The PDK used here is ASAP7 with modified .lib files: the timing, capacitance and power values were changed, while the .lef, .gds and wire RC files are unchanged. All results below are for the modified .lib, and differ from what the original PDK gives.

File: src/rtl/subborrow_serial_pkg.sv
`default_nettype none
// ============================================================================
//  Module   : subborrow_serial_pkg
//  Purpose  : Shared definitions for the bit-serial borrow subtractor:
//             FSM state encoding and the default difference width.
//  Ports    : none (package)
//  Revision : 1.0 - initial release
// ============================================================================
package subborrow_serial_pkg;

  // Default difference width; the minuend is one bit wider.
  localparam int DEFAULT_W = 3;

  typedef enum logic [1:0] {
    IDLE  = 2'd0,
    SHIFT = 2'd1,
    DONE  = 2'd2
  } state_t;

endpackage
`default_nettype wire

File: src/rtl/subborrow_serial_fullsub1.sv
`default_nettype none
// ============================================================================
//  Module   : fullsub1
//  Purpose  : One-bit full subtractor computing s - b - bin.
//  Ports    : s    - minuend bit
//             b    - subtrahend bit
//             bin  - incoming borrow
//             d    - difference bit
//             bout - outgoing borrow
//  Revision : 1.0 - initial release
// ============================================================================
module fullsub1 (
  input  logic s,
  input  logic b,
  input  logic bin,
  output logic d,
  output logic bout
);

  assign d    = s ^ b ^ bin;
  // A borrow is needed whenever b + bin exceeds s.
  assign bout = (~s & b) | (~s & bin) | (b & bin);

endmodule
`default_nettype wire

File: src/rtl/subborrow_serial.sv
`default_nettype none
// ============================================================================
//  Module   : subborrow_serial
//  Purpose  : Bit-serial recovery of an adder operand: A = (S - B) mod 2^W,
//             processed LSB first over W+1 cycles, with an error flag when
//             the true difference does not fit in [0, 2^W-1].
//  Ports    : clk   - clock, rising edge
//             rst_n - asynchronous active-low reset
//             start - request pulse, sampled only while idle
//             S     - minuend, W+1 bits ({carry, sum} of a W-bit adder)
//             B     - subtrahend, W bits
//             A     - recovered addend (registered)
//             err   - difference out of range (registered)
//             busy  - operation in progress (registered)
//             done  - single-cycle completion strobe (registered)
//  Revision : 1.0 - initial release
// ============================================================================
module subborrow_serial
  import subborrow_serial_pkg::*;
#(
  parameter int W = DEFAULT_W
) (
  input  logic         clk,
  input  logic         rst_n,
  input  logic         start,
  input  logic [W:0]   S,
  input  logic [W-1:0] B,
  output logic [W-1:0] A,
  output logic         err,
  output logic         busy,
  output logic         done
);

  localparam int            CW   = $clog2(W + 2);
  localparam logic [CW-1:0] LAST = CW'(W);

  state_t        state_q;
  logic [W:0]    s_q;
  logic [W:0]    b_q;
  logic [W:0]    res_q;
  logic [CW-1:0] cnt_q;
  logic          bw_q;
  logic [W-1:0]  a_q;
  logic          err_q;
  logic          busy_q;
  logic          done_q;

  logic          d_d;
  logic          bw_d;

  fullsub1 u_fullsub1 (
    .s    (s_q[0]),
    .b    (b_q[0]),
    .bin  (bw_q),
    .d    (d_d),
    .bout (bw_d)
  );

  always_ff @(posedge clk or negedge rst_n) begin
    if (!rst_n) begin
      state_q <= IDLE;
      s_q     <= '0;
      b_q     <= '0;
      res_q   <= '0;
      cnt_q   <= '0;
      bw_q    <= 1'b0;
      a_q     <= '0;
      err_q   <= 1'b0;
      busy_q  <= 1'b0;
      done_q  <= 1'b0;
    end else begin
      done_q <= 1'b0;
      case (state_q)
        IDLE: begin
          if (start) begin
            s_q     <= S;
            b_q     <= {1'b0, B};
            res_q   <= '0;
            cnt_q   <= '0;
            bw_q    <= 1'b0;
            busy_q  <= 1'b1;
            state_q <= SHIFT;
          end
        end
        SHIFT: begin
          s_q   <= {1'b0, s_q[W:1]};
          b_q   <= {1'b0, b_q[W:1]};
          // Difference bits enter at the top so that after W+1 shifts the
          // LSB of the result sits at bit 0.
          res_q <= {d_d, res_q[W:1]};
          bw_q  <= bw_d;
          cnt_q <= cnt_q + CW'(1);
          if (cnt_q == LAST) begin
            state_q <= DONE;
          end
        end
        DONE: begin
          // A final borrow means S < B; a set top bit means S - B >= 2^W.
          a_q     <= res_q[W-1:0];
          err_q   <= bw_q | res_q[W];
          done_q  <= 1'b1;
          busy_q  <= 1'b0;
          state_q <= IDLE;
        end
        default: begin
          busy_q  <= 1'b0;
          state_q <= IDLE;
        end
      endcase
    end
  end

  assign A    = a_q;
  assign err  = err_q;
  assign busy = busy_q;
  assign done = done_q;

endmodule
`default_nettype wire
File: config.mk
export PLATFORM = asap7
export DESIGN_NAME = subborrow_serial
export DESIGN_NICKNAME = d
export VERILOG_FILES = /design/src/rtl/subborrow_serial_pkg.sv /design/src/rtl/subborrow_serial_fullsub1.sv /design/src/rtl/subborrow_serial.sv
export SDC_FILE = /design/constraint.sdc
export NUM_CORES = 1
export LEC_CHECK = 0
export BUFFER_PORTS_ARGS = -buffer_cell BUFx2_ASAP7_75t_R
export CORE_MARGIN = 2
export CORE_UTILIZATION = 45
export CORNER = TC
export DETAILED_ROUTE_END_ITERATION = 10
export PLACE_DENSITY = 0.73
export SLEW_MARGIN = 10
export SYNTH_ARGS = -nofsm -noshare
export SYNTH_HDL_FRONTEND = slang
export SYNTH_HIERARCHICAL = 1
export SYNTH_MINIMUM_KEEP_SIZE = 0
export SYNTH_SLANG_ARGS = --single-unit
export TC_NLDM_LIB_FILES = /design/modified/asap7sc7p5t_AO_RVT_TT_nldm_211120.lib /design/modified/asap7sc7p5t_INVBUF_RVT_TT_nldm_220122.lib /design/modified/asap7sc7p5t_OA_RVT_TT_nldm_211120.lib /design/modified/asap7sc7p5t_SIMPLE_RVT_TT_nldm_211120.lib /design/modified/asap7sc7p5t_SEQ_RVT_TT_nldm_220123.lib
export TNS_END_PERCENT = 1
File: constraint.sdc
# times in ps, capacitances in fF
create_clock -name clk -period 810 [get_ports clk]
set_input_delay 40.5 -clock clk [delete_from_list [all_inputs] [get_ports clk]]
set_output_delay 40.5 -clock clk [all_outputs]
set_load 5 [all_outputs]
File: asap7_excerpts/config.mk
# From asap7/config.mk (excerpt)
# The design's config.mk overrides what is set with ?=.
export DONT_USE_CELLS          = *x1p*_ASAP7* *xp*_ASAP7*
export DONT_USE_CELLS          += SDF* ICG*
export IO_PLACER_H             ?= M4
export IO_PLACER_V             ?= M5
export PLACE_DENSITY ?= 0.60
export MIN_ROUTING_LAYER       ?= M2
export MIN_CLK_ROUTING_LAYER   ?= M4
export MAX_ROUTING_LAYER       ?= M7
File: asap7_excerpts/tech.lef
# From asap7/lef/asap7_tech_1x_201209.lef (excerpt)
LAYER M1
  TYPE ROUTING ;
  DIRECTION VERTICAL ;
  PITCH 0.036 ;
  WIDTH 0.018 ;
END M1
LAYER M2
  TYPE ROUTING ;
  DIRECTION HORIZONTAL ;
  WIDTH 0.018 ;
  PITCH 0.045 0.036 ;
END M2
LAYER M3
  TYPE ROUTING ;
  DIRECTION VERTICAL ;
  PITCH 0.036 ;
  WIDTH 0.018 ;
END M3
LAYER M4
  TYPE ROUTING ;
  DIRECTION HORIZONTAL ;
  PITCH 0.048 ;
  WIDTH 0.024 ;
END M4
LAYER M5
  TYPE ROUTING ;
  DIRECTION VERTICAL ;
  PITCH 0.048 ;
  WIDTH 0.024 ;
END M5
LAYER M6
  TYPE ROUTING ;
  DIRECTION HORIZONTAL ;
  PITCH 0.064 ;
  WIDTH 0.032 ;
END M6
LAYER M7
  TYPE ROUTING ;
  DIRECTION VERTICAL ;
  PITCH 0.064 ;
  WIDTH 0.032 ;
  TYPE ROUTING ;
  DIRECTION VERTICAL ;
END M7
# From asap7/lef/asap7sc7p5t_28_R_1x_220121a.lef (excerpt)
SITE asap7sc7p5t
  CLASS CORE ;
  SIZE 0.054 BY 0.270 ;
END asap7sc7p5t
File: asap7_excerpts/setRC.tcl
# From asap7/setRC.tcl (excerpt)
# kohm/um and fF/um, for estimates until the routed wires are extracted.
set_layer_rc -layer M2 -resistance 4.62311E-02 -capacitance 1.84542E-01
set_layer_rc -layer M3 -resistance 3.63251E-02 -capacitance 1.53955E-01
set_layer_rc -layer M4 -resistance 2.03083E-02 -capacitance 1.89434E-01
set_layer_rc -layer M5 -resistance 1.93005E-02 -capacitance 1.71593E-01
set_layer_rc -layer M6 -resistance 1.18619E-02 -capacitance 1.76146E-01
set_layer_rc -layer M7 -resistance 1.25311E-02 -capacitance 1.47030E-01
set_wire_rc -signal -resistance 3.23151E-02 -capacitance 1.73323E-01
set_wire_rc -clock -resistance 5.13971E-02 -capacitance 1.44549E-01
File: asap7_excerpts/modified/cells.lib
/* modified .lib (not the original values) */
/* An excerpt, not the whole library; the values are the modified ones that the flow read. It holds,
   for a selection of cell families, the type with the most total area after synthesis of run 1.
   Some cells of the worst setup path after synthesis of run 1 are included. Delay tables are given
   for some arcs of that path, cut to the rows and columns near its slews and loads. Of an arc's
   conditions, only those that set its delay on the path are kept. The other tables are samples, cut
   to their first index points. All files have the units and conditions of the first. Everything
   else is left out. */
/* /design/modified/asap7sc7p5t_AO_RVT_TT_nldm_211120.lib (modified) */
library (asap7sc7p5t_AO_RVT_TT_nldm_211120) {
  delay_model : table_lookup;
  capacitive_load_unit (1,ff);
  leakage_power_unit : "1pW";
  time_unit : "1ps";
  voltage_unit : "1V";
  nom_voltage : 0.7;
  lu_table_template (delay_template_7x7_x1) {
    variable_1 : input_net_transition;
    variable_2 : total_output_net_capacitance;
  }
  power_lut_template (power_template_7x7_x1) {
    variable_1 : input_transition_time;
    variable_2 : total_output_net_capacitance;
  }
  cell (AO22x1_ASAP7_75t_R) {
    area : 0.13122;
    leakage_power () {
      value : 139.287;
    }
    pin (Y) {
      direction : output;
      function : "(A1 * A2) + (B1 * B2)";
      timing () {
        related_pin : "A1";
        timing_sense : positive_unate;
        timing_type : combinational;
        cell_rise (delay_template_7x7_x1) {
          index_1 ("5, 10");
          index_2 ("0.72, 1.44, 2.88");
          values ( \
            "27.6452, 32.3661, 40.6111", \
            "29.2026, 33.92, 42.165" \
          );
        }
      }
      internal_power () {
        related_pin : "B2";
        when : "(!A1 * !A2 * B1)";
        rise_power (power_template_7x7_x1) {
          index_1 ("5, 10, 20");
          index_2 ("0.72, 1.44");
          values ( \
            "0.148361, 0.154441", \
            "0.144316, 0.149775", \
            "0.137478, 0.141072" \
          );
        }
      }
    }
    pin (A1) {
      direction : input;
      capacitance : 0.429279;
    }
    pin (A2) {
      direction : input;
      capacitance : 0.469862;
    }
    pin (B1) {
      direction : input;
      capacitance : 0.456472;
    }
    pin (B2) {
      direction : input;
      capacitance : 0.486958;
    }
  }
}
/* /design/modified/asap7sc7p5t_INVBUF_RVT_TT_nldm_220122.lib (modified) */
library (asap7sc7p5t_INVBUF_RVT_TT_nldm_211120) {
  lu_table_template (delay_template_7x7_x1) {
    variable_1 : input_net_transition;
    variable_2 : total_output_net_capacitance;
  }
  power_lut_template (power_template_7x7_x1) {
    variable_1 : input_transition_time;
    variable_2 : total_output_net_capacitance;
  }
  cell (BUFx6f_ASAP7_75t_R) {
    area : 0.1458;
    leakage_power () {
      value : 777.617;
    }
    pin (Y) {
      direction : output;
      function : "A";
      timing () {
        related_pin : "A";
        timing_sense : positive_unate;
        timing_type : combinational;
        cell_rise (delay_template_7x7_x1) {
          index_1 ("20, 40");
          index_2 ("2.88, 5.76, 11.52");
          values ( \
            "36.6894, 41.1659, 49.054", \
            "45.9612, 50.5747, 58.5495" \
          );
        }
        cell_fall (delay_template_7x7_x1) {
          index_1 ("5, 10, 20");
          index_2 ("2.88, 5.76");
          values ( \
            "29.4918, 33.674", \
            "32.8956, 37.0813", \
            "39.5443, 43.6708" \
          );
        }
      }
    }
    pin (A) {
      direction : input;
      capacitance : 1.01041;
    }
  }
  cell (INVx1_ASAP7_75t_R) {
    area : 0.04374;
    leakage_power () {
      value : 59.8558;
    }
    pin (Y) {
      direction : output;
      function : "!A";
      internal_power () {
        related_pin : "A";
        rise_power (power_template_7x7_x1) {
          index_1 ("5, 10, 20");
          index_2 ("0.72, 1.44, 2.88");
          values ( \
            "0.105771, 0.108539, 0.110408", \
            "0.101126, 0.103737, 0.104537", \
            "0.0994975, 0.101148, 0.104429" \
          );
        }
      }
    }
    pin (A) {
      direction : input;
      capacitance : 0.489743;
    }
  }
  cell (INVx4_ASAP7_75t_R) {
    area : 0.08748;
    pin (Y) {
      direction : output;
      function : "!A";
      timing () {
        related_pin : "A";
        timing_sense : negative_unate;
        timing_type : combinational;
        cell_fall (delay_template_7x7_x1) {
          index_1 ("10, 20, 40, 80");
          index_2 ("2.88, 5.76, 11.52");
          values ( \
            "8.57669, 11.5156, 16.9866", \
            "11.2374, 15.1509, 21.1743", \
            "14.7176, 20.1898, 28.2939", \
            "19.1594, 26.7336, 37.9836" \
          );
        }
      }
    }
    pin (A) {
      direction : input;
      capacitance : 1.8458;
    }
  }
}
/* /design/modified/asap7sc7p5t_OA_RVT_TT_nldm_211120.lib (modified) */
library (asap7sc7p5t_OA_RVT_TT_nldm_211120) {
  lu_table_template (delay_template_7x7_x1) {
    variable_1 : input_net_transition;
    variable_2 : total_output_net_capacitance;
  }
  cell (OA21x2_ASAP7_75t_R) {
    area : 0.10206;
    leakage_power () {
      value : 234.725;
    }
    pin (Y) {
      direction : output;
      function : "(A1 * B) + (A2 * B)";
      timing () {
        related_pin : "B";
        timing_sense : positive_unate;
        timing_type : combinational;
        when : "(A1 * !A2)";
        cell_rise (delay_template_7x7_x1) {
          index_1 ("10, 20, 40, 80");
          index_2 ("1.44, 2.88");
          values ( \
            "41.2985, 47.9153", \
            "45.4183, 52.0245", \
            "52.7314, 59.4178", \
            "63.7069, 70.5753" \
          );
        }
      }
    }
    pin (A1) {
      direction : input;
      capacitance : 0.488122;
    }
    pin (A2) {
      direction : input;
      capacitance : 0.514704;
    }
    pin (B) {
      direction : input;
      capacitance : 0.503936;
    }
  }
}
/* /design/modified/asap7sc7p5t_SIMPLE_RVT_TT_nldm_211120.lib (modified) */
library (asap7sc7p5t_SIMPLE_RVT_TT_nldm_211120) {
  lu_table_template (delay_template_7x7_x1) {
    variable_1 : input_net_transition;
    variable_2 : total_output_net_capacitance;
  }
  cell (AND2x2_ASAP7_75t_R) {
    area : 0.08748;
    leakage_power () {
      value : 214.194;
    }
    pin (Y) {
      direction : output;
      function : "(A * B)";
      timing () {
        related_pin : "B";
        timing_sense : positive_unate;
        timing_type : combinational;
        cell_fall (delay_template_7x7_x1) {
          index_1 ("5, 10, 20");
          index_2 ("1.44, 2.88");
          values ( \
            "26.4206, 30.7219", \
            "28.7701, 33.0952", \
            "33.8778, 38.1748" \
          );
        }
      }
    }
    pin (A) {
      direction : input;
      capacitance : 0.41566;
    }
    pin (B) {
      direction : input;
      capacitance : 0.452637;
    }
  }
  cell (FAx1_ASAP7_75t_R) {
    area : 0.20412;
    leakage_power () {
      value : 379.818;
    }
    pin (CON) {
      direction : output;
      function : "(!A * !B) + (!A * !CI) + (!B * !CI)";
      timing () {
        related_pin : "A";
        timing_sense : negative_unate;
        timing_type : combinational;
        cell_rise (delay_template_7x7_x1) {
          index_1 ("5, 10");
          index_2 ("0.72, 1.44");
          values ( \
            "27.5896, 35.6829", \
            "29.8877, 38.0583" \
          );
        }
      }
    }
    pin (SN) {
      direction : output;
      function : "(A * B * !CI) + (A * !B * CI) + (!A * B * CI) + (!A * !B * !CI)";
    }
    pin (A) {
      direction : input;
      capacitance : 1.47984;
    }
    pin (B) {
      direction : input;
      capacitance : 1.61734;
    }
    pin (CI) {
      direction : input;
      capacitance : 1.21051;
    }
  }
  cell (NAND2x1_ASAP7_75t_R) {
    area : 0.08748;
    leakage_power () {
      value : 154.188;
    }
    pin (Y) {
      direction : output;
      function : "(!A) + (!B)";
      timing () {
        related_pin : "B";
        timing_sense : negative_unate;
        timing_type : combinational;
        cell_rise (delay_template_7x7_x1) {
          index_1 ("10, 20");
          index_2 ("0.72, 1.44");
          values ( \
            "15.8527, 20.543", \
            "20.7611, 26.1766" \
          );
        }
      }
    }
    pin (A) {
      direction : input;
      capacitance : 0.861459;
    }
    pin (B) {
      direction : input;
      capacitance : 0.861588;
    }
  }
  cell (NOR2x1_ASAP7_75t_R) {
    area : 0.08748;
    leakage_power () {
      value : 149.354;
    }
    pin (Y) {
      direction : output;
      function : "(!A * !B)";
      timing () {
        related_pin : "A";
        timing_sense : negative_unate;
        timing_type : combinational;
        cell_rise (delay_template_7x7_x1) {
          index_1 ("5, 10, 20");
          index_2 ("0.72, 1.44, 2.88");
          values ( \
            "18.0425, 23.4967, 34.2416", \
            "20.9655, 26.4628, 37.2636", \
            "25.6065, 31.7235, 42.5822" \
          );
        }
      }
    }
    pin (A) {
      direction : input;
      capacitance : 0.961306;
    }
    pin (B) {
      direction : input;
      capacitance : 0.976493;
    }
  }
  cell (OR4x1_ASAP7_75t_R) {
    area : 0.10206;
    leakage_power () {
      value : 127.911;
    }
    pin (Y) {
      direction : output;
      function : "(A) + (B) + (C) + (D)";
      timing () {
        related_pin : "A";
        timing_sense : positive_unate;
        timing_type : combinational;
        cell_rise (delay_template_7x7_x1) {
          index_1 ("5, 10");
          index_2 ("0.72, 1.44");
          values ( \
            "22.5392, 27.6589", \
            "25.3696, 30.4651" \
          );
        }
      }
    }
    pin (A) {
      direction : input;
      capacitance : 0.47694;
    }
    pin (B) {
      direction : input;
      capacitance : 0.441484;
    }
    pin (C) {
      direction : input;
      capacitance : 0.438222;
    }
    pin (D) {
      direction : input;
      capacitance : 0.453786;
    }
  }
  cell (TIEHIx1_ASAP7_75t_R) {
    area : 0.04374;
    leakage_power () {
      value : 1.71859;
    }
    pin (H) {
      direction : output;
      function : "1";
    }
  }
}
/* /design/modified/asap7sc7p5t_SEQ_RVT_TT_nldm_220123.lib (modified) */
library (asap7sc7p5t_SEQ_RVT_TT_nldm_220123) {
  lu_table_template (delay_template_7x7) {
    variable_1 : input_net_transition;
    variable_2 : total_output_net_capacitance;
  }
  power_lut_template (passive_power_template_7x1) {
    variable_1 : input_transition_time;
  }
  cell (DFFASRHQNx1_ASAP7_75t_R) {
    area : 0.37908;
    leakage_power () {
      value : 597.309;
    }
    pin (QN) {
      direction : output;
      function : "IQN";
      timing () {
        related_pin : "CLK";
        timing_sense : non_unate;
        timing_type : rising_edge;
        cell_rise (delay_template_7x7) {
          index_1 ("5, 10");
          index_2 ("0.72, 1.44, 2.88");
          values ( \
            "65.1332, 71.7202, 82.552", \
            "67.3236, 73.9084, 84.7476" \
          );
        }
      }
    }
    pin (CLK) {
      direction : input;
      capacitance : 0.374948;
      internal_power () {
        when : "(!D * !RESETN * !SETN * !QN)";
        rise_power (passive_power_template_7x1) {
          index_1 ("5, 10, 20");
          values ( \
            "0.320417, 0.31693, 0.311074" \
          );
        }
      }
    }
    pin (D) {
      direction : input;
      capacitance : 0.45496;
    }
    pin (RESETN) {
      direction : input;
      capacitance : 0.59923;
    }
    pin (SETN) {
      direction : input;
      capacitance : 0.874355;
    }
    ff (IQN,IQNN) {
      clear : "!SETN";
      clocked_on : "CLK";
      next_state : "!D";
      preset : "!RESETN";
    }
  }
}
Results with the modified .lib:
======== The excerpt's cells in the synthesized netlist of run 1 ========
instances and area
  library cell                  count  area (um^2)
  DFFASRHQNx1                   23     8.719
  AO22x1                        12     1.575
  INVx1                         19     0.831
  OA21x2                        7      0.714
  NOR2x1                        7      0.612
  NAND2x1                       6      0.525
  BUFx6f                        3      0.437
  AND2x2                        4      0.350
  FAx1                          1      0.204
  OR4x1                         2      0.204
  INVx4                         1      0.087
  TIEHIx1                       1      0.044
  types not in the excerpt (8)  20     2.056
  all cells                     106    16.359

======== Slew, load and delay along the worst setup path after synthesis of run 1 ========
No wires, ideal clock.
launch
  path kind ............................... register to register
  clock arrival at the launching flip-flop .. 0.0 ps
arc by arc
  library cell  arc        transitions   input transition (ps)  load (fF)  cell delay (ps)  arrival at the output (ps)
  DFFASRHQNx1   CLK -> QN  rise -> rise  0.0                    1.01       65.6             65.6
  BUFx6f        A -> Y     rise -> rise  27.9                   6.77       46.3             111.9
  INVx4         A -> Y     rise -> fall  27.3                   3.60       13.6             125.5
  AND2x2        B -> Y     fall -> fall  14.6                   1.01       29.8             155.3
  BUFx6f        A -> Y     fall -> fall  13.3                   5.10       38.3             193.6
  NAND2x1       B -> Y     fall -> rise  19.6                   0.50       18.9             212.6
  OA21x2        B -> Y     rise -> rise  32.5                   0.45       45.4             258.0
at the end point
  arrival time ............................ 258.0 ps
  required time ........................... 777.2 ps
  setup slack ............................. 519.2 ps

Results with the modified .lib:
==> flow_summary.toml, run 1 <==
[synthesis]
yosys_warnings = 33
synth_area_sq_um = 16.36
synth_common_cells = "DFFASRHQNx1 (23), INVx1 (19), AO22x1 (12)"
yosys.area_share.simple = 0.1087
yosys.cell_count.top_type = "DFFASRHQNx1"
async_flop_share = 1.000
post-synth-top-area-cell = "DFFASRHQNx1"
synth_comb_area_leader = "compound AO/OA/AOI/OAI gates"
yosys.area_share.xor_xnor = 0
synth_fa_ha_area_frac = 0.01248
synth_top_area_share = 0.5330
synth_flop_cell = "DFFASRHQNx1"
synth_area_per_cell_sq_um = 0.1543
synth.distinct_cells = 20
seq_area_frac_synth = 0.5330
synth_compound_area_frac = 0.2442
syn_inst = 106
synth_seq_cells = 23
yosys-top-cells-area = "DFFASRHQNx1 (53%), AO22x1 (9.6%), INVx1 (5.1%)"

[finish]
areaGrowthSynthToFinish_pct = 21.92
multi_input_area_sq_um = 5.978
drive_gt1_frac = 0.2800
num_antenna_cells = 0
regArea_sq_um = 8.719
fillers = 164
fin_nets = 162

[global_route]
m4_usage = 0.01134
grt_start_max_net_pins = 15
first_global_vias = 1029
use_m2 = 0.06983
grt_use_m3 = 0.07145
grtUsageTotal = 0.03449
overflow = 0
grt_first_pass_wirelength_um = 444
busiest_layer = "M3"

[run_status]
outcome = "completed"

[routing]
dr.pass1.iters = 3
drt_iter0_drc = 32
drc_errors = 0
post_drt_wl_per_cell_um = 1.448
final_antenna_net_count = 0
vias = 1076
via_per_inst = 5.604
wl_um = 278

[clocking]
cts_buffers = 3
cts_resized = 0
cts_tree = "built"
clkSinkCount = 23
cts_setup_buffers = 0
postCtsHoldBufs = 7
htreeDepth = 1
clkLatencyLatePin_ps = 91
path_clk_slew_ps = 62
clock-root-buffer = "BUFx2"
cts_buffer_depth = 2

[timing]
fin_skew_ps = 8.846
tightest_slew_ps = 124.5
final_max_slew_viol_count = 0
rsz0062_at_grt = "no"
period_share = 0.4415
hold_viol = 0
fin_tns_setup_ps = 0
max_freq_ghz = 2.796
slew_headroom = 0.6111
setup_viol = 0
finalCriticalPeriod_ps = 357.6

[placed_design]
dp_hpwl_um = 210.2
io_buffers = 15
gp_congestion = 0.4829

[worst_hold_path]
hold_depth = 3
hp-class = "input pin to flop"

[floorplanning]
fp.dieArea_sq_um = 100.6
start_util = 0.4857
io_pins = 16
design.core.area_sq_um = 33.68
rows = 21
die_h_um = 10.03
die_x_um = 10.03

[job]
cap_violations = 0

[setup_path]
end_kind = "flop"
worstSetupStartpointType = "flop"
crit_path_max_fanout = 13
ff2ff_path_depth = 4
critPathKind = "flop to flop"
required_ps = 903
worst-endpoint-arrival_ps = 451

[power_and_ir_drop]
p_per_area_nw_per_um2 = 7789
p_total_uw = 155.4
vdd.ir_drop.worst_mv = 1.611
p_leak_uw = 0.01882
[final cells by class]
| type | instances | share of cell area |
|---|---|---|
| timing repair buffer | 23 | 0.08406 |
| inverter | 22 | 0.05190 |
| clock inverter | 1 | 0.004386 |
| sequential | 23 | 0.4371 |
| tap | 42 | 0.06140 |
| clock buffer | 3 | 0.01096 |
| tie | 23 | 0.05044 |
| multi-input combinational | 55 | 0.2997 |
[sequential cells by signal, indices dropped and copies added, names as in the netlist]
name and flops:
s_q 4, A 3, b_q 3, res_q 4, busy 1, bw_q 1, state_q 2, done 1
err 1, cnt_q 3
[path summary, 6_finish.rpt]
kind	start	endpoint	slack, ps
worst max-delay path	state_q[0]	cnt_q[0]	452
worst max register to register	state_q[0]	cnt_q[0]	452
worst min register to register	res_q[0]	res_q[0]	84
min in group asynchronous	rst_n	s_q[0]	8
worst min-delay path	S[1]	s_q[1]	6
max in group asynchronous	rst_n	res_q[1]	683
[cell usage in the layout, fill, tap and decap left out, drive strengths merged, types with 6 or more instances in the layout]
cell type and count:
AO22 12, INV 23, NOR2 7, NAND2 6, TIEHI 23, BUF 26, DFFASRHQN 23, OA21 7
AO21 8
[metal layers]
layer | wire length [um] | vias to the layer above | share of wire
M4 | 24 | 15 | 0.086
M7 | 0 | - | 0
M1 | - | 411 | -
M5 | 16 | 0 | 0.058
M6 | 0 | 0 | 0
M2 | 96 | 585 | 0.35
M3 | 141 | 65 | 0.51
[cell families (layout without fill, tap and decap cells)]
kind of cell	count (synthesis)	count (layout)
and+or+nand+nor	20	20
other	1	23
adders and majority gates	1	1
DFF	23	23
buffers and inverters	27	49
AOI/OAI and AO/OA	34	34
[critical path: stages (launching register included)]
cell         delay [ps]
DFFASRHQNx1         139
INVx1                49
OA21x2               91
NOR2x1               39
AO21x2               42
[power by group]
group          switching (uW)  internal (uW)  total [uW]  leakage [uW]
sequential               12.3           58.8        71.1       0.00776
clock                    9.02           5.37        14.4      0.000509
combinational            32.9           36.9        69.8        0.0105
[per-stage QoR]
step	hold slack, ps	cell area [sq um]	util	setup slack, ps	cells
2_1_floorplan	13.62	17.32	-	519.2	128
3_3_place_gp	75.54	19.06	0.5658	465.2	180
3_5_place_dp	76.35	19.06	0.5658	458.0	180
4_1_cts	0.08873	19.87	0.5900	454.0	191
5_1_grt	1.129	19.95	0.5922	441.6	192
6_report	5.594	19.95	0.5922	452.4	192
(Power assumes the default switching activity.)
==> run 2: changes to the inputs <==
--- a/config.mk
+++ b/config.mk
@@ -5,12 +5,13 @@
 export SDC_FILE = /design/constraint.sdc
 export NUM_CORES = 1
 export LEC_CHECK = 0
+export ABC_AREA = 1
 export BUFFER_PORTS_ARGS = -buffer_cell BUFx2_ASAP7_75t_R
 export CORE_MARGIN = 2
 export CORE_UTILIZATION = 45
 export CORNER = TC
 export DETAILED_ROUTE_END_ITERATION = 10
-export PLACE_DENSITY = 0.73
+export PLACE_DENSITY = 0.75
 export SLEW_MARGIN = 10
 export SYNTH_ARGS = -nofsm -noshare
 export SYNTH_HDL_FRONTEND = slang
==> constraint.sdc (replaced) <==
# times in ps, capacitances in fF
create_clock -name clk -period 328 [get_ports clk]
set_input_delay 16.4 -clock clk [delete_from_list [all_inputs] [get_ports clk]]
set_output_delay 16.4 -clock clk [all_outputs]
set_load 5 [all_outputs]
Results with the modified .lib:
==> flow_summary.toml, run 2 <==
[synthesis]
synth_seq_cells = 23
yosys_warnings = 33
yosys.cell_count.top_type = "INVx1"
post-synth-top-area-cell = "DFFASRHQNx1"
synth_common_cells = "INVx1 (25), DFFASRHQNx1 (23), AOI21x1 (17), NAND2x1 (10), INVx2 (7)"
synth.distinct_cells = 19
yosys-top-cells-area = "DFFASRHQNx1 (52%), AOI21x1 (12%), INVx1 (6.5%)"
seq_area_frac_synth = 0.5151
synth_area_sq_um = 16.93
synth_top_area_share = 0.5151
async_flop_share = 1.000
synth_flop_cell = "DFFASRHQNx1"
synth_area_per_cell_sq_um = 0.1472
syn_inst = 115

[timing]
finalCriticalPeriod_ps = 312.4
period_share = 0.9525
final_max_slew_viol_count = 0
hold_viol = 0
setup_viol = 0
fin_skew_ps = 6.942
fin_tns_setup_ps = 0
max_freq_ghz = 3.201
tightest_slew_ps = 154.4
rsz0062_at_grt = "no"
slew_headroom = 0.5175

[setup_path]
worst-endpoint-arrival_ps = 377
end_kind = "flop"
crit_path_end = "s_q[2]"
r2r_end = "s_q[2]"
critPathSlowestCell = "DFFASRHQNx1"
crit_start = "state_q[0]"
crit_top_cell = "AOI21x1"
critPathKind = "flop to flop"
rr_startpoint = "state_q[0]"
worstSetupStartpointType = "flop"
ff2ff_path_depth = 4
cp_cell_sequence = "AOI21x1, BUFx6f, NOR2x2, AOI21x1"
required_ps = 393
ff2ff_setup_slack_ps = 16
crit_path_max_fanout = 7
critPathMaxStageDelay_ps = 110

[worst_hold_path]
hp-class = "input pin to flop"

[power_and_ir_drop]
p_total_uw = 436.9
vdd.ir_drop.worst_mv = 5.042
p_leak_uw = 0.02197
p_per_area_nw_per_um2 = 20380

[global_route]
grtUsageTotal = 0.03670
overflow = 0
grt_start_max_net_pins = 24
grt_first_pass_wirelength_um = 487
first_global_vias = 1125

[routing]
drc_errors = 0
post_drt_wl_per_cell_um = 1.304
wl_um = 279
final_antenna_net_count = 0
vias = 1055
dr.pass1.iters = 2
via_per_inst = 4.930
drt_iter0_drc = 16

[clocking]
clkLatencyLatePin_ps = 88
cts_buffer_depth = 2
clkSinkCount = 23
clock-root-buffer = "BUFx2"
cts_resized = 0
path_clk_slew_ps = 61
htreeDepth = 1
cts_tree = "built"
cts_buffers = 3
cts_setup_buffers = 0

[floorplanning]
design.core.area_sq_um = 35.93
die_x_um = 10.13
die_h_um = 10.13
io_pins = 16
start_util = 0.4712
rows = 22
fp.dieArea_sq_um = 102.7

[placed_design]
dp_hpwl_um = 213.2
gp_congestion = 0.4910
io_buffers = 15

[run_status]
outcome = "completed"

[finish]
fin_util = 0.5966
drive_gt1_frac = 0.2882
reg.largest.list = "res_q x4, s_q x4"
final_common_cell = "BUFx2"
fillers = 203
layout_common_cells = "BUFx2 (31), INVx1 (25), DFFASRHQNx1 (23), TIEHIx1 (23), AOI21x1 (17)"
fin_nets = 182
areaGrowthSynthToFinish_pct = 26.62
num_antenna_cells = 0

[job]
cap_violations = 0
==> run 2: critical path: cells and delay by family (launching register included) <==
kind                   cells  cell delay (ps)
AOI/OAI and AO/OA          2               78
buffers and inverters      1               70
DFF                        1              110
and+or+nand+nor            1               29
==> run 2: repair_timing <==
item,in CTS,in global routing
hold buffers,12,0
setup endpoints to repair,0,0
hold endpoints to repair,31,0
==> run 2: kinds of logic after synthesis <==
kind of cell / synth area share
buffers and inverters: 0.1128
XOR/XNOR: 0.01895
AO/OA/AOI/OAI: 0.2041
flip-flops: 0.5151
other: 0.002584
adder cells (fa/ha/maj): 0.01206
AND/OR/NAND/NOR: 0.1344
==> run 2: worst min-delay path by stage <==
stage	end	from	depth (start not counted)	slack [ps]
after global routing	s_q[1]	S[1]	6	6
after global placement	A[0]	rst_n	1	52
final	s_q[1]	S[1]	6	8
after floorplan	A[0]	rst_n	0	-10
after detailed placement	A[0]	rst_n	1	52
after CTS	s_q[1]	S[1]	6	7
==> run 2: through the flow <==
step	area, sq um	std cells	setup WS, ps	hold slack [ps]
after global placement	20.27	198	29.36	51.89
after CTS	21.43	214	14.17	6.555
final	21.43	214	15.59	8.247
after detailed placement	20.27	198	25.10	52.44
after floorplan	17.89	137	39.50	-10.48
after global routing	21.43	214	4.416	6.157
==> run 2: metal layers <==
metal,part of all wire,routed length [um],GRT usage,vias to the layer above
M1,-,-,-,433
M2,0.34,96,0.06826,575
M3,0.52,144,0.08037,42
M4,0.13,35,0.02134,5
M5,0.0072,2,0.007463,0
M6,0,0,0,0
M7,0,0,0,-
==> run 2: layout make-up <==
| class | instances | area, sq um | area share |
|---|---|---|---|
| Timing Repair Buffer | 31 | 2.377 | 0.1109 |
| Tap cell | 44 | 1.283 | 0.05986 |
| Tie cell | 23 | 1.006 | 0.04694 |
| Inverter | 32 | 1.502 | 0.07007 |
| Clock buffer | 4 | 0.2916 | 0.01361 |
| Sequential cell | 23 | 8.719 | 0.4068 |
| Multi-Input combinational cell | 57 | 6.255 | 0.2918 |
==> run 2: where the power goes <==
part	leakage [uW]	switching, uW	total (uW)	internal [uW]
clock network	0.000518	20.6	36.1	15.5
registers	0.00787	18.9	170	151
logic	0.0136	123	231	108
total	0.0220	163	437	274
==> run 3: changes to the inputs <==
--- a/config.mk
+++ b/config.mk
@@ -7,6 +7,7 @@
 export LEC_CHECK = 0
 export ABC_AREA = 1
 export BUFFER_PORTS_ARGS = -buffer_cell BUFx2_ASAP7_75t_R
+export CORE_ASPECT_RATIO = 1.4
 export CORE_MARGIN = 2
 export CORE_UTILIZATION = 45
 export CORNER = TC
==> constraint.sdc (replaced) <==
# times in ps, capacitances in fF
create_clock -name clk -period 270 [get_ports clk]
set_input_delay 27 -clock clk [delete_from_list [all_inputs] [get_ports clk]]
set_output_delay 27 -clock clk [all_outputs]
set_load 5 [all_outputs]
Results with the modified .lib:
==> flow_summary.toml, run 3 (same netlist as run 2, synthesis figures left out) <==
[clocking]
clock-root-buffer = "BUFx2"
htreeDepth = 1
cts_buffers = 3
clkSinkCount = 23
cts_tree = "built"
cts_buffer_depth = 2
path_clk_slew_ps = 60
clkLatencyLatePin_ps = 87

[timing]
final_max_slew_viol_count = 0
max_freq_ghz = 3.439
tightest_slew_ps = 150.4
finalCriticalPeriod_ps = 290.8
setup_ws_ps = -20.78
rsz0062_at_grt = "yes"
setup_viol = 17
period_share = 1.077
hold_viol = 0
fin_skew_ps = 6.879
hold_slack_ps = 8.195
slew_headroom = 0.5301

[global_route]
grt_start_max_net_pins = 24
overflow = 0
first_global_vias = 1203
grt_first_pass_wirelength_um = 531
grtUsageTotal = 0.03757

[power_and_ir_drop]
p_per_area_nw_per_um2 = 25670
p_switching_uw = 212.9
intPower_uw = 383.7
switching_share = 0.3569
comb_power_share = 0.581
p_leak_uw = 0.02745
pwr-share-seq = 0.346
vdd.ir_drop.worst_mv = 9.925
clkPwrFrac = 0.073

[setup_path]
worst-endpoint-arrival_ps = 352
required_ps = 331
end_kind = "flop"
critPathKind = "flop to flop"
crit_path_max_fanout = 7
worstSetupStartpointType = "flop"

[finish]
num_antenna_cells = 0
reg.largest.list = "res_q x4, s_q x4"
areaGrowthSynthToFinish_pct = 37.30
fin_util = 0.6453
fillers = 198
drive_gt1_frac = 0.3446
stdcell_count = 229
layout_common_cells = "DFFASRHQNx1 (23), TIEHIx1 (23), BUFx2 (23), INVx1 (20), AOI21x1 (18)"
fin_nets = 189
fin_area_sq_um = 23.24

[routing]
post_drt_wl_per_cell_um = 1.275
via_per_inst = 5.079
vias = 1163
drt_iter0_drc = 25
dr.pass1.iters = 2
wl_um = 292
final_antenna_net_count = 0
drc_errors = 0

[placed_design]
dp_hpwl_um = 227.5
io_buffers = 15
gp_congestion = 0.4832
pre_cts_ws_ps = -30.56
dp.cells = 210
dpl_cell_area_sq_um = 20.91

[job]
cap_violations = 0

[floorplanning]
start_util = 0.4700
die_h_um = 11.26
design.core.area_sq_um = 36.01
fp.dieArea_sq_um = 103.4
rows = 26
io_pins = 16
die_x_um = 9.183

[run_status]
violations = "setup timing"
outcome = "finished, violations left"

[worst_hold_path]
hp-class = "input pin to flop"
==> run 3: changes by cell type in the layout (fill, tap and decap cells not counted), sizes merged <==
cell	delta
BUF	+6
AOI21	+1
==> run 3: cell type report <==
cell class,instances,area [sq um],share of cell area
clock buffer,4,0.2916,0.01255
tie,23,1.006,0.04329
tap,52,1.516,0.06524
inverter,32,1.648,0.07089
sequential,23,8.719,0.3752
timing repair buffer,37,3.630,0.1562
multi-input combinational,58,6.430,0.2767
==> run 3: power by group through the flow <==
stage / Combinational [uW] / Sequential [uW] / Clock [uW]
floorplan: 244 / 207 / 0
global placement: 294 / 209 / 0
detailed placement: 299 / 209 / 0
CTS: 335 / 205 / 44.1
global route: 363 / 209 / 46.7
finish: 347 / 207 / 43.3
==> run 3: path summary, 6_finish.rpt <==
check,cells past startpoint,slack [ps],to,start
worst max-delay path,5,-21,res_q[2],state_q[0]
worst min-delay path,4,8,s_q[3],S[3]
worst max register to register,5,-21,res_q[2],state_q[0]
worst min register to register,1,81,res_q[0],res_q[0]
max in group asynchronous,3,210,s_q[1],rst_n
min in group asynchronous,3,23,A[0],rst_n
==> run 3: timing repair <==
action	4_1_cts	5_1_grt
setup endpoints to repair	26	26
hold buffers	10	0
gates cloned	1	0
endpoints found under the hold margin	31	0
resized for setup	15	16
setup buffers	4	0
pin swaps	2	3
==> run 3: routing by layer <==
metal  wire length [um]  GRT usage  up-vias
M7                    0          0        -
M4                   20    0.01303        7
M5                    8    0.01039        0
M2                  102    0.07092      668
M6                    0          0        0
M1                    -          -      449
M3                  161    0.08581       39
==> run 3: worst max-delay path: stages, from the launching register on <==
cell         delay, ps
DFFASRHQNx1         98
BUFx6f              55
INVx6               17
NAND2x2             20
BUFx6f              46
OAI22x1             27
==> run 3: per-stage QoR <==
stage,total power (uW),TNS (ps)
after detailed placement,508.0,-459.5
after global routing,619.0,-414.0
after global placement,502.5,-403.6
after CTS,584.5,-206.9
after floorplan,451.9,-50.86
final,596.7,-217.7
